File: src/rtl/param_fetch_pipe.sv
// param_fetch_pipe
//   Walks a weight/index table from a programmable base address. Each index
//   plus an offset forms an input-activation address. The block emits one
//   {input value, weight} beat per cycle to the MAC accumulator, with a
//   start/busy/done handshake and downstream backpressure.
//
//   Memory timing: the weight, index and input memories must present data for
//   a registered address in time to be sampled at the next rising edge. The
//   stage registers below are the only pipeline registers; the memories add
//   no extra register of their own. Under that timing, with o_out_ready held
//   high, the first beat appears in the third cycle after the start cycle, and
//   N beats keep o_busy high for N+2 cycles.
//
//   Build option: define PARAM_FETCH_SKIP_ZERO_EN to drop entries whose weight
//   is zero. No beat is emitted for such an entry, and done still follows the
//   drain of all num_adds entries. Without the macro every entry is emitted.
//
//   state  | meaning
//   -------+-----------------------------------------------------------------
//   IDLE   | waiting for i_start; the table walk is launched on the start edge
//   ISSUE  | issuing consecutive table addresses, one per non-stalled cycle
//   DRAIN  | all addresses issued; waiting for the pipeline to empty
//   DONE   | one-cycle o_done pulse, o_busy low

module param_fetch_pipe #(
   parameter int DW = 16,
   parameter int AW = 16,
   parameter int CW = 16
) (
   input  logic          i_clk,
   input  logic          i_rst,
   input  logic          i_start,
   input  logic [CW-1:0] i_num_adds,
   input  logic [AW-1:0] i_weight_base,
   input  logic [AW-1:0] i_offset,
   output logic          o_busy,
   output logic          o_done,
   output logic [AW-1:0] o_weight_addr,
   input  logic [DW-1:0] i_weight_val,
   output logic [AW-1:0] o_index_addr,
   input  logic [DW-1:0] i_index_val,
   output logic [AW-1:0] o_input_addr,
   input  logic [DW-1:0] i_input_val,
   output logic [DW-1:0] o_out_val,
   output logic [DW-1:0] o_out_weight,
   output logic          o_out_valid,
   input  logic          i_out_ready
);

   typedef enum logic [1:0] {
      S_IDLE  = 2'd0,
      S_ISSUE = 2'd1,
      S_DRAIN = 2'd2,
      S_DONE  = 2'd3
   } state_t;

   state_t        r_state;
   state_t        w_state_nxt;

   logic          w_launch;
   logic          w_issue;
   logic          w_stall;
   logic          w_keep;
   logic          w_s2_emit;

   logic [CW-1:0] r_remain;
   logic [AW-1:0] r_weight_addr;
   logic [AW-1:0] r_offset;

   logic          r_s1_valid;
   logic          r_s2_valid;
   logic          r_s3_valid;
   logic [DW-1:0] r_weight_reg;
   logic [DW-1:0] r_index_reg;
   logic [DW-1:0] r_out_val;
   logic [DW-1:0] r_out_weight;

   logic [AW-1:0] w_index_aw;

   // A beat is held at the output and the whole pipeline freezes.
   assign w_stall = r_s3_valid & ~i_out_ready;

`ifdef PARAM_FETCH_SKIP_ZERO_EN
   assign w_keep = (r_weight_reg != '0);
`else
   assign w_keep = 1'b1;
`endif

   assign w_s2_emit = r_s2_valid & w_keep;

   generate
      if (DW >= AW) begin : g_idx_trunc
         assign w_index_aw = r_index_reg[AW-1:0];
      end else begin : g_idx_zext
         assign w_index_aw = {{(AW-DW){1'b0}}, r_index_reg};
      end
   endgenerate

   assign o_weight_addr = r_weight_addr;
   assign o_index_addr  = r_weight_addr;
   assign o_input_addr  = w_index_aw + r_offset;
   assign o_out_val     = r_out_val;
   assign o_out_weight  = r_out_weight;
   assign o_out_valid   = r_s3_valid;

   // FSM state register.
   always_ff @(posedge i_clk or posedge i_rst) begin
      if (i_rst) begin
         r_state <= S_IDLE;
      end else begin
         r_state <= w_state_nxt;
      end
   end

   // Next-state decode, issue strobes and handshake outputs.
   always_comb begin
      w_state_nxt = r_state;
      w_launch    = 1'b0;
      w_issue     = 1'b0;
      o_busy      = 1'b0;
      o_done      = 1'b0;
      case (r_state)
         S_IDLE: begin
            if (i_start) begin
               if (i_num_adds == '0) begin
                  w_state_nxt = S_DONE;
               end else begin
                  w_launch    = 1'b1;
                  w_state_nxt = (i_num_adds == CW'(1)) ? S_DRAIN : S_ISSUE;
               end
            end
         end
         S_ISSUE: begin
            o_busy = 1'b1;
            if (!w_stall) begin
               w_issue = 1'b1;
               if (r_remain == CW'(1)) begin
                  w_state_nxt = S_DRAIN;
               end
            end
         end
         S_DRAIN: begin
            o_busy = 1'b1;
            if (!r_s1_valid && !r_s2_valid && !w_stall) begin
               w_state_nxt = S_DONE;
            end
         end
         S_DONE: begin
            o_done      = 1'b1;
            w_state_nxt = S_IDLE;
         end
         default: begin
            w_state_nxt = S_IDLE;
         end
      endcase
   end

   // Address walk. The first address leaves on the start edge; r_remain
   // counts the addresses still to be issued after that one.
   always_ff @(posedge i_clk or posedge i_rst) begin
      if (i_rst) begin
         r_weight_addr <= '0;
         r_offset      <= '0;
         r_remain      <= '0;
      end else if (w_launch) begin
         r_weight_addr <= i_weight_base;
         r_offset      <= i_offset;
         r_remain      <= i_num_adds - CW'(1);
      end else if (w_issue) begin
         r_weight_addr <= r_weight_addr + AW'(1);
         r_remain      <= r_remain - CW'(1);
      end
   end

   // Stage valid bits; all stages advance together unless the output is stalled.
   always_ff @(posedge i_clk or posedge i_rst) begin
      if (i_rst) begin
         r_s1_valid <= 1'b0;
         r_s2_valid <= 1'b0;
         r_s3_valid <= 1'b0;
      end else if (!w_stall) begin
         r_s1_valid <= w_launch | w_issue;
         r_s2_valid <= r_s1_valid;
         r_s3_valid <= w_s2_emit;
      end
   end

   // Stage data registers. Data is captured only for live entries, so the
   // output holds its last beat when bubbles pass through.
   always_ff @(posedge i_clk or posedge i_rst) begin
      if (i_rst) begin
         r_weight_reg <= '0;
         r_index_reg  <= '0;
         r_out_val    <= '0;
         r_out_weight <= '0;
      end else if (!w_stall) begin
         if (r_s1_valid) begin
            r_weight_reg <= i_weight_val;
            r_index_reg  <= i_index_val;
         end
         if (w_s2_emit) begin
            r_out_val    <= i_input_val;
            r_out_weight <= r_weight_reg;
         end
      end
   end

endmodule

File: config.mk
export PLATFORM = asap7
export DESIGN_NAME = param_fetch_pipe
export DESIGN_NICKNAME = d
export VERILOG_FILES = /design/src/rtl/param_fetch_pipe.sv
export SDC_FILE = /design/constraint.sdc
export NUM_CORES = 1
export LEC_CHECK = 0
export BUFFER_PORTS_ARGS = -buffer_cell BUFx2_ASAP7_75t_R
export CAP_MARGIN = 30
export CORE_ASPECT_RATIO = 0.5
export CORE_MARGIN = 2.5
export CORE_UTILIZATION = 55
export CORNER = BC
export CTS_CLUSTER_DIAMETER = 15
export DETAILED_ROUTE_END_ITERATION = 7
export HOLD_SLACK_MARGIN = 12.0
export PLACE_DENSITY = 0.94
export SLEW_MARGIN = 30
export SYNTH_ARGS = -nofsm -noshare
export SYNTH_HDL_FRONTEND = slang
export SYNTH_SLANG_ARGS = --single-unit
File: constraint.sdc
# times in ps, capacitances in fF
create_clock -name i_clk -period 260 [get_ports i_clk]
set_input_delay 26 -clock i_clk [delete_from_list [all_inputs] [get_ports i_clk]]
set_output_delay 26 -clock i_clk [all_outputs]
set_load 5 [all_outputs]
## Word level (Yosys, flattened, before mapping)

Cells that the tools add are included.

- Shifts and indexed selects: 0
- $mul: 0
- Order comparisons: 0
- Bitwise operators: 4
- Multiplexer cells: 18
- Reduce and logical (&&, ||, !) cells: 12
- Add/sub/neg operators: 4
- Div/mod/pow operators: 0
- Equality and inequality tests: 9

Operators by type and width:

| cell | count |
|---|---|
| $mux 16 | 4 |
| $eq 16x1->1 const B | 2 |
| $sub 16x1->16 const B | 2 |
| $add 16x1->16 const B | 1 |
| $add 16x16->16 | 1 |
| $logic_not 16->1 | 1 |
| $mux 2 | 6 |
| $ne 2x2->1 const B | 4 |
| $pmux 2 s4 | 1 |
| $mux 1 | 7 |
| $eq 2x2->1 const B | 2 |
| $reduce_and 2->1 | 2 |
| $reduce_and 4->1 | 1 |
| $logic_not 1->1 | 3 |
| $eq 2x1->1 const B | 1 |
| $logic_and 1x1->1 | 2 |
| $logic_not 2->1 | 1 |
| $not 1->1 | 2 |
| $reduce_bool 2->1 | 1 |
| $reduce_or 2->1 | 1 |
| $and 1x1->1 | 1 |
| $or 1x1->1 | 1 |

- ROM bits: 0
- Word-level logic and storage cells: 58
- Bits in latches: 0
- Output and inout port bits: 83
- Memories kept: 0
- RAM bits: 0
- Bits in registers: 117
- Bits of input ports: 100

## Logic depth before layout (Yosys ltp)

Gate-level depths: netlist of the first run.

- Depth in word-level cells: 6
- Gate-level depth with buffers: 8
- Mapped depth without buffers: 8

## Least setup slack after synthesis of the first run

No wires, ideal clock.

- Path kind: register to output
- Start: reg r_index_reg[0]
- End: out o_input_addr[14]
- Buffers on the path: 0
- Data required time: 234.0 ps
- Slack: 18.1 ps
- Arrival: 215.9 ps
- Stages on the path, launching flop included: 9
- Cell sequence: DFFASRHQNx1 NOR2x1 FAx1 MAJx2 OA221x2 AOI211x1 AO21x1 AO32x1 XOR2x2

- Cells in the longest elaborated chain, start to end: 1

Ends and longest elaborated chain:

| what | RTL line | text |
|---|---|---|
| start: declaration | 74 | `logic [DW-1:0] r_index_reg;` |
| start signal: assignment | 199 | `r_index_reg <= i_index_val;` |
| $add 16x16->16 | 101 | `assign o_input_addr = w_index_aw + r_offset;` |
| end: declaration | 42 | `output logic [AW-1:0] o_input_addr,` |

No other way between the ends.

## Worst setup path after layout of the first run

- Start: reg r_index_reg[1]
- End: out o_input_addr[11]

Same word-level chain as after synthesis.

==> out/results.ini, run 1 <==
[worst_setup_path]
cp_common_cell = AO21x2
path_class = reg2out
crit_fanout = 3
cp.arrival_ps = 291
endpoint_kind = output pin
slowest_delay_ps = 47
crit_path_start_kind = flop
rr_worst_depth = 7
cp_data_required_time_ps = 234
crit_path_top_delay_cell = DFFASRHQNx1
crit_path_cell_trace = BUFx3, OA222x2, OR5x1, AO21x2, AO21x2, NAND2x2, XOR2x2, BUFx6f

[clock_tree]
path_clk_slew_ps = 12
cts-htree-levels = 4
cts_buffer_depth = 2
clockRootBuffer = BUFx4
cts_tree = done
numCtsBuffers = 17
clk_latency_ps = 62
cts.sinks = 117

[timing]
final_hold_viol_count = 0
rsz0062_at_grt = yes
slew_headroom_pct = 71.6
slew_violations = 0
fmax_ghz = 3.16
period_needed_ps = 317
setup_violations = 12
setup_ws_ps = -56.8
layout_worst_path_cycle_share_pct = 122
skew_ps = 3.79
worst_slew_pin_slew_ps = 91.0

[power_and_ir_drop]
power.switching_w = 0.00149
p_leak_nw = 87.4
combPwrFrac_pct = 49.9
switching_share_pct = 37.2
intPower_w = 0.00252
pwr-share-seq_pct = 28.2
peakVddDrop_v = 0.00954
power_density_nw_per_um2 = 27700
power_frac_clock_pct = 21.9

[synthesis]
synth-main-ff-cell = DFFASRHQNx1
syn_area_per_cell_sq_um = 0.145
synth_xor_area_share_pct = 7.65
postSynthCellCount = 678
ys_ff_latch = 117
yosys.area_share.simple_pct = 19.2
netlist_top_cells_area = DFFASRHQNx1 45%, OA21x2 9.7%, NAND2x1 7.2%
synth_compound_area_share_pct = 20.4
syn_area_sq_um = 98.6
synth_common_cells = 117 x DFFASRHQNx1, 94 x OA21x2, 81 x NAND2x1
synth_fa_ha_area_share_pct = 0.873
async_flop_share_pct = 100
yosysUniqueCellTypes = 39
seq_area_frac_synth_pct = 45.0
yosysWarnings = 1
synth_comb_area_leader = compound AO/OA/AOI/OAI gates
synth.largest_area_cell = DFFASRHQNx1
yosysMostFrequentCell = DFFASRHQNx1
synth_top_area_share_pct = 45.0

[run_status]
status = finished with violations
violations = negative setup slack

[floorplan]
initial_core_util_pct = 57.0
io_pins = 183
die-width_um = 23.9
rows = 34
fp.dieH_um = 14.5
coreArea_sq_um = 173
die_area_sq_um = 346

[finish]
antenna_cells = 0
final_cells = 1327
area_delta_synth_final_pct = 47.0
post-route-cell-area_sq_um = 145
layout-drive-gt1-share_pct = 57.5
final_nets = 1348

[placed_design]
placed_cells = 1029
numPortBuffers = 182
dpl.hpwl_um = 1910
place_congestion = 0.579
dpl_cell_area_sq_um = 118

[detailed_routing]
drt-total-wl_um = 3250
routedWlPerCell_um = 2.45
first_pass_iters = 4
viasPerCell = 7.16
drt_iter0_drc = 285
final_antenna_net_count = 0
via_count = 9504
post-route-drc-count = 0

[flow_run]
drv_cap = 0

[global_routing]
globalRoute.totalOverflow = 0
grt_pass1_vias = 8716
track_usage_pct = 10.4
grt_pass1_wl_um = 4610
grt_max_degree = 42

[worst_hold_path]
hp-class = in2reg
hold_depth = 5

-- repair_timing --
| item | 4_1_cts | 5_1_grt |
|---|---|---|
| setup endpoints to repair | 12 | 13 |
| gates cloned | 0 | 0 |
| pin swaps | 24 | 15 |
| endpoints found under the hold margin | 127 | 20 |
| setup buffers | 12 | 4 |
| hold buffers | 215 | 37 |
| resized for setup | 36 | 8 |
-- area by class of cell --
cell class	instances	area, sq um
clock buffer	27	5.37
clock inverter	4	0.321
fill	576	28.1
inverter	65	2.90
multi-input combinational	446	47.6
sequential	117	44.4
tap	68	1.98
tie	117	5.12
timing repair buffer	483	37.2
-- final timing paths --
path / startpoint / endpoint / slack, ps
worst min-delay path: i_num_adds[2] / r_remain[2]$_DFFE_PP0P_ / 12
worst max-delay path: r_index_reg[1]$_DFFE_PP0P_ / o_input_addr[11] / -57
max in group asynchronous: i_rst / r_weight_reg[1]$_DFFE_PP0P_ / 202
min in group asynchronous: i_rst / r_s1_valid$_DFFE_PP0N_ / 14
worst min register to register: r_weight_reg[13]$_DFFE_PP0P_ / o_out_weight[13]$_DFFE_PP0P_ / 47
worst max register to register: r_state[0]$_DFFE_PP0P_ / r_offset[5]$_DFFE_PP0P_ / 20
-- per-layer routing --
metal,wire (um),part of all wire [%],global-route usage (%)
M6,0,0,0
M2,857,26,18.4
M3,1710,53,23.5
M4,434,13,3.99
M5,242,7.4,4.52
M7,5,0.15,0.165
-- power groups by stage --
stage / Combinational (W) / Sequential, W / Clock (W)
2_1_floorplan: 0.00130 / 0.00113 / 0
3_3_place_gp: 0.00167 / 0.00112 / 0
3_5_place_dp: 0.00168 / 0.00113 / 0
4_1_cts: 0.00193 / 0.00112 / 0.000870
5_1_grt: 0.00205 / 0.00114 / 0.000901
6_report: 0.00200 / 0.00113 / 0.000878
-- worst max-delay path: cells and delay by family, from the launching register on --
family	cells	cell delay [ps]
buffers and inverters	2	33
flip-flops	1	47
XOR/XNOR	1	27
AND/OR/NAND/NOR	2	49
AO/OA/AOI/OAI	3	70
-- stage by stage --
| step | hold WS, ps | TNS [ps] | total power, W | utilization, % | worst slack (ps) |
|---|---|---|---|---|---|
| finish | 11.9 | -475 | 0.00401 | 83.7 | -56.8 |
| global route | 12.3 | -522 | 0.00410 | 83.7 | -59.9 |
| CTS | -8.79 | -398 | 0.00392 | 81.9 | -54.3 |
| detailed placement | 41.2 | 0 | 0.00281 | 68.4 | 3.64 |
| global placement | 41.0 | 0 | 0.00279 | 68.4 | 6.93 |
| floorplan | 28.9 | 0 | 0.00243 | - | 17.3 |
-- kinds of logic (layout without fill, tap and decap cells) --
group                      count (synthesis)  count (layout)
AOI/OAI and AO/OA                        183             183
xor gates and xnor gates                  47              47
adders and majority gates                  6               6
buffers and inverters                    114             579
DFF                                      117             117
other                                      1             117
and+or+nand+nor                          210             210
-- cell usage in the layout (no fill, tap or decap), types with 21 or more instances in the layout --
cell type    instances
INVx1               61
AO21x1              28
BUFx2              422
XNOR2x2             21
AND2x2              21
TIEHIx1            117
NAND2x1             80
XOR2x2              26
BUFx3               43
OR3x1               36
DFFASRHQNx1        117
OA21x2              94
No activity file was read; power rests on OpenSTA's default activity.
==> inputs of run 2 (changes only) <==
Settings changed: RECOVER_POWER set to 100, SKIP_CTS_REPAIR_TIMING set to 1.
==> run 2 against run 1 <==
The run ends with negative hold slack, negative setup slack unresolved. Power fell by 1.5%. Clock-buffer cell count unchanged. Sequential power about the same. Critical path type unchanged. Largest power group unchanged. Highest routed layer is now M5.
==> out/results.ini, run 2 (same netlist as run 1, synthesis figures left out) <==
[worst_setup_path]
crit_path_top_delay_cell = DFFASRHQNx1
cp.arrival_ps = 298  ; +7 ps
slowest_delay_ps = 49  ; +2 ps
rrSetupSlack_ps = -10  ; -29 ps
crit_fanout = 3  ; unchanged
rr_worst_depth = 7  ; unchanged
cp_data_required_time_ps = 234  ; about the same
reg2reg_from = r_state[1]$_DFFE_PP0P_
r2r_end = r_offset[0]$_DFFE_PP0P_
path_class = reg2out
endpoint_kind = output pin
cp-endpoint = o_input_addr[14]
crit_path_start_kind = flop
critPathLaunch = r_offset[1]$_DFFE_PP0P_
crit_path_cell_trace = INVx2, FAx1, MAJx2, OA221x2, AOI211x1, AO21x1, AO32x1, XOR2x2, BUFx6f

[detailed_routing]
final_antenna_net_count = 0  ; unchanged
drt-total-wl_um = 3030  ; -6.7%
routedWlPerCell_um = 2.36  ; -3.6%
via_count = 9086  ; -4.4%
viasPerCell = 7.08  ; -1.2%
drt_iter0_drc = 225  ; -21%
post-route-drc-count = 0  ; unchanged
first_pass_iters = 4  ; unchanged

[timing]
slew_headroom_pct = 56.7  ; -15 points
hold_slack_ps = -8.20  ; -20.1 ps
skew_ps = 4.16  ; +0.372 ps
layout_worst_path_cycle_share_pct = 125  ; +2.9 points
final_hold_viol_count = 12  ; +12
setup_violations = 22  ; +10
rsz0062_at_grt = yes
fmax_ghz = 3.08  ; -2.3%
fin_setup_tns_ps = -537  ; -61.9 ps
setup_ws_ps = -64.3  ; -7.43 ps
worst_slew_pin_slew_ps = 139  ; +47.5 ps
period_needed_ps = 324  ; +7.43 ps
slew_violations = 0  ; unchanged

[worst_hold_path]
hp-class = in2reg

[power_and_ir_drop]
pwr-share-seq_pct = 28.5  ; +0.3 points
intPower_w = 0.00249  ; -1.0%
switching_share_pct = 36.9  ; -0.27 points
power_density_nw_per_um2 = 28000  ; +1.3%
peakVddDrop_v = 0.00959  ; +0.54%
power.switching_w = 0.00146  ; -2.2%
combPwrFrac_pct = 49.4  ; -0.5 points
p_leak_nw = 83.9  ; -4.0%
power_w = 0.00395  ; -1.5%
power_frac_clock_pct = 22.1  ; +0.2 points

[floorplan]
fp.dieH_um = 14.5  ; unchanged
rows = 34  ; unchanged
io_pins = 183  ; unchanged
die-width_um = 23.9  ; unchanged
initial_core_util_pct = 57.0  ; unchanged
die_area_sq_um = 346  ; unchanged
coreArea_sq_um = 173  ; unchanged

[finish]
layout_commonest_cell = BUFx2
area_delta_synth_final_pct = 42.9
final_cell_mix = 399 x BUFx2, 117 x DFFASRHQNx1, 117 x TIEHIx1
antenna_cells = 0  ; unchanged
layout-drive-gt1-share_pct = 55.7  ; -1.8 points
final_nets = 1305  ; -3.2%

[global_routing]
grt_max_degree = 42  ; unchanged
globalRoute.totalOverflow = 0  ; unchanged
grt_pass1_vias = 7108  ; -18%
grt_pass1_wl_um = 3620  ; -21%
track_usage_pct = 8.22  ; -2.2 points

[flow_run]
drv_cap = 0  ; unchanged

[placed_design]
dpl.hpwl_um = 1910  ; unchanged
place_congestion = 0.579  ; unchanged
numPortBuffers = 182  ; unchanged

[clock_tree]
cts.sinks = 117  ; unchanged
clk_latency_ps = 61  ; about the same
cts_buffer_depth = 2  ; unchanged
numCtsBuffers = 17  ; unchanged
cts-htree-levels = 4  ; unchanged
clockRootBuffer = BUFx4
cts_tree = done
path_clk_slew_ps = 11  ; about the same

[run_status]
status = finished with violations
violations = negative hold slack, negative setup slack

-- run 2: worst min-delay path by stage --
stage	from	to	cells past startpoint
floorplan	i_weight_base[4]	o_index_addr[4]$_DFFE_PP0P_	1
global placement	i_weight_base[4]	o_index_addr[4]$_DFFE_PP0P_	2
detailed placement	i_weight_base[4]	o_index_addr[4]$_DFFE_PP0P_	2
CTS	i_weight_val[2]	r_weight_reg[2]$_DFFE_PP0P_	2
global route	i_input_val[14]	o_out_val[14]$_DFFE_PP0P_	3
finish	i_input_val[12]	o_out_val[12]$_DFFE_PP0P_	3
-- run 2: layout make-up --
| class | instances | area (sq um) |
|---|---|---|
| Multi-Input combinational cell | 446 | 47.5 |
| Timing Repair Buffer | 440 | 33.4 |
| Inverter | 65 | 2.87 |
| Clock inverter | 4 | 0.321 |
| Fill cell | 621 | 32.1 |
| Clock buffer | 27 | 5.37 |
| Sequential cell | 117 | 44.4 |
| Tie cell | 117 | 5.12 |
| Tap cell | 68 | 1.98 |
-- run 2: per-stage QoR --
step | std cells | worst slack, ps | util [%] | instance area, sq um
global placement | 1029 | 6.93 | 68.4 | 118
finish | 1284 | -64.3 | 81.4 | 141
floorplan | 794 | 17.3 | - | 104
global route | 1284 | -69.0 | 81.4 | 141
detailed placement | 1029 | 3.64 | 68.4 | 118
CTS | 1060 | -61.5 | 71.7 | 124
-- run 2: power groups by stage --
stage / clock (W) / sequential, W / combinational (W)
6_report: 0.000872 / 0.00113 / 0.00195
4_1_cts: 0.000870 / 0.00112 / 0.00169
2_1_floorplan: 0 / 0.00113 / 0.00130
3_3_place_gp: 0 / 0.00112 / 0.00167
3_5_place_dp: 0 / 0.00113 / 0.00168
5_1_grt: 0.000898 / 0.00114 / 0.00201
-- run 2: worst max-delay path, delay by kind of cell (launching register included) --
kind	cells	cell delay [ps]
flops	1	49
xor+xnor	1	26
compound gates	4	80
buf+inv	2	27
fa+ha+maj	2	53
-- run 2: routing by layer --
metal	wire, um	global-route usage, %	part of all wire, %
M2	823	14.9	27
M3	1520	16.1	50
M4	412	3.85	14
M5	272	5.72	9.0
M6	0	0	0
M7	0	0	0
==> inputs of run 3 (changes only) <==
Settings changed: SKIP_CTS_REPAIR_TIMING 1 to unset.
Clock period 260 ps to 320 ps, I/O delays scaled along.
==> run 3 against run 2 <==
The run ends with negative setup slack unresolved. Die area is the same. Clock power decreased by 22%. Worst setup slack improved by 45 ps. Via count up 0.11%. Routed wire length increased by 4.8%. Clock skew is 0.68 ps lower. Core utilization down 0.34 points. Global-route usage rose by 1.8 points. Critical path type unchanged. Largest cell class unchanged.
==> out/results.ini, run 3 (same netlist as run 1, synthesis figures left out) <==
[run_status]
status = finished with violations
violations = negative setup slack

[power_and_ir_drop]
p_leak_nw = 82.5  ; -1.6%
peakVddDrop_v = 0.00663  ; -31%
power_density_nw_per_um2 = 22400  ; -20%

[global_routing]
grt_max_degree = 42  ; unchanged
track_usage_pct = 9.97  ; +1.8 points
globalRoute.totalOverflow = 0  ; unchanged
grt_pass1_vias = 8386  ; +18%
grt_pass1_wl_um = 4430  ; +22%

[worst_setup_path]
slowest_delay_ps = 49  ; about the same
cp.arrival_ps = 307  ; +9 ps
crit_path_start_kind = flop
crit_fanout = 2  ; -1
endpoint_kind = output pin
path_class = reg2out
crit_path_cell_trace = NOR2x1, FAx1, MAJx2, OA221x2, AOI211x1, AO21x1, AO32x1, XOR2x2, BUFx6f
rrSetupSlack_ps = 56  ; +66 ps
cp_data_required_time_ps = 288  ; +54 ps
crit_path_top_delay_cell = DFFASRHQNx1

[placed_design]
pre_cts_slack_ps = 49.9  ; +46.3 ps
dpl.hpwl_um = 1870  ; -1.9%
numPortBuffers = 182  ; unchanged
placed_cells = 1004  ; -2.4%
place_congestion = 0.581  ; +0.41%

[detailed_routing]
post-route-drc-count = 0  ; unchanged
drt_iter0_drc = 239  ; +6.2%
wl_m3_um = 1660  ; +9.1%
viasPerCell = 7.05  ; -0.36%
final_antenna_net_count = 0  ; unchanged
first_pass_iters = 4  ; unchanged
routedWlPerCell_um = 2.46  ; +4.3%
route.layer.m2.wl_um = 852  ; +3.5%
dr_wl_m4_um = 406  ; -1.5%
via_count = 9096  ; +0.11%
drt-total-wl_um = 3180  ; +4.8%

[floorplan]
io_pins = 183  ; unchanged
die-width_um = 23.9  ; unchanged
coreArea_sq_um = 173  ; unchanged
die_area_sq_um = 346  ; unchanged
rows = 34  ; unchanged
initial_core_util_pct = 57.0  ; unchanged
fp.dieH_um = 14.5  ; unchanged

[flow_run]
drv_cap = 0  ; unchanged

[clock_tree]
cts-htree-levels = 4  ; unchanged
cts_tree = done
path_clk_slew_ps = 13  ; +2 ps
cts.sinks = 117  ; unchanged
clockRootBuffer = BUFx4
numCtsBuffers = 17  ; unchanged
cts_buffer_depth = 2  ; unchanged
clk_latency_ps = 62  ; about the same

[finish]
layout-drive-gt1-share_pct = 55.8  ; +0.14 points
final_cell_mix = 427 x BUFx2, 117 x DFFASRHQNx1, 117 x TIEHIx1
final_util_pct = 81.1  ; -0.34 points
area_delta_synth_final_pct = 42.3
layout_commonest_cell = BUFx2
final_nets = 1310  ; +0.38%
antenna_cells = 0  ; unchanged
fillCellCount = 652  ; +5.0%
final_cells = 1290  ; +0.47%

[timing]
final_hold_viol_count = 0  ; -12
hold_slack_ps = 15.3  ; +23.5 ps
rsz0062_at_grt = yes
setup_violations = 7  ; -68%
layout_worst_path_cycle_share_pct = 106
setup_ws_ps = -19.0  ; +45.3 ps
slew_violations = 0  ; unchanged
slew_headroom_pct = 25.3  ; -31 points
fmax_ghz = 2.95
skew_ps = 3.49  ; -0.675 ps
period_needed_ps = 339
worst_slew_pin_slew_ps = 239  ; +101 ps

[worst_hold_path]
hp-class = in2reg

-- run 3: cell count changes in the layout (fill, tap and decap cells not counted), moves of 2 or more --
cell    delta
BUFx2     +28
BUFx3     -15
BUFx12     -2
BUFx6f     -7
-- run 3: metal layers --
metal  GRT usage, %  vias up  part of all wire, %
M7                0        -                    0
M6                0        0                0.063
M5             4.92        6                  8.0
M4             3.48      198                   13
M3             22.2      896                   52
M2             17.8     4777                   27
M1                -     3219                    -
-- run 3: layout make-up --
type                    count  area (sq um)  share of cell area [%]
repair buffers            445          33.1                    23.6
flip-flops and latches    117          44.4                    31.6
well taps                  68          1.98                    1.41
clock buffers              27          5.04                    3.60
tie cells                 117          5.12                    3.65
inverters                  65          2.87                    2.05
multi-input cells         446          47.5                    33.8
clock inverters             5         0.394                   0.281
-- run 3: critical path, delay by kind of cell, from the launching register on --
family / cells / cell delay, ps
AO/OA/AOI/OAI: 4 / 78
buffers and inverters: 1 / 13
adder cells (fa/ha/maj): 2 / 55
flip-flops: 1 / 49
AND/OR/NAND/NOR: 1 / 19
XOR/XNOR: 1 / 26
-- run 3: metrics by stage --
stage	power (W)	instance area (sq um)	TNS [ps]
after detailed placement	0.00226	116	0
after global placement	0.00224	116	0
after global routing	0.00322	140	-109
final	0.00315	140	-67.7
after CTS	0.00305	137	0
after floorplan	0.00198	104	0
-- run 3: worst paths after layout --
kind,startpoint,depth (start not counted),endpoint
min,i_num_adds[5],4,r_remain[5]$_DFFE_PP0P_
max,r_index_reg[0]$_DFFE_PP0P_,9,o_input_addr[14]
min in group asynchronous,i_rst,4,r_s2_valid$_DFFE_PP0N_
max in group asynchronous,i_rst,5,o_out_weight[13]$_DFFE_PP0P_
min reg2reg,r_s1_valid$_DFFE_PP0N_,1,r_s2_valid$_DFFE_PP0N_
max reg2reg,r_state[0]$_DFFE_PP0P_,6,r_offset[12]$_DFFE_PP0P_
-- run 3: power breakdown --
part	total, W	internal (W)	switching, W
clock	0.000682	0.000440	0.000242
combinational	0.00152	0.000733	0.000789
sequential	0.000941	0.000775	0.000166
total	0.00315	0.00195	0.00120
-- run 3: timing repair --
action | CTS | global route
gates resized for setup | 4 | 18
endpoints found under the hold margin | 132 | 19
setup buffers | 8 | 8
hold buffers | 210 | 29
endpoints found under the setup margin | 3 | 8
pin swaps | 2 | 19
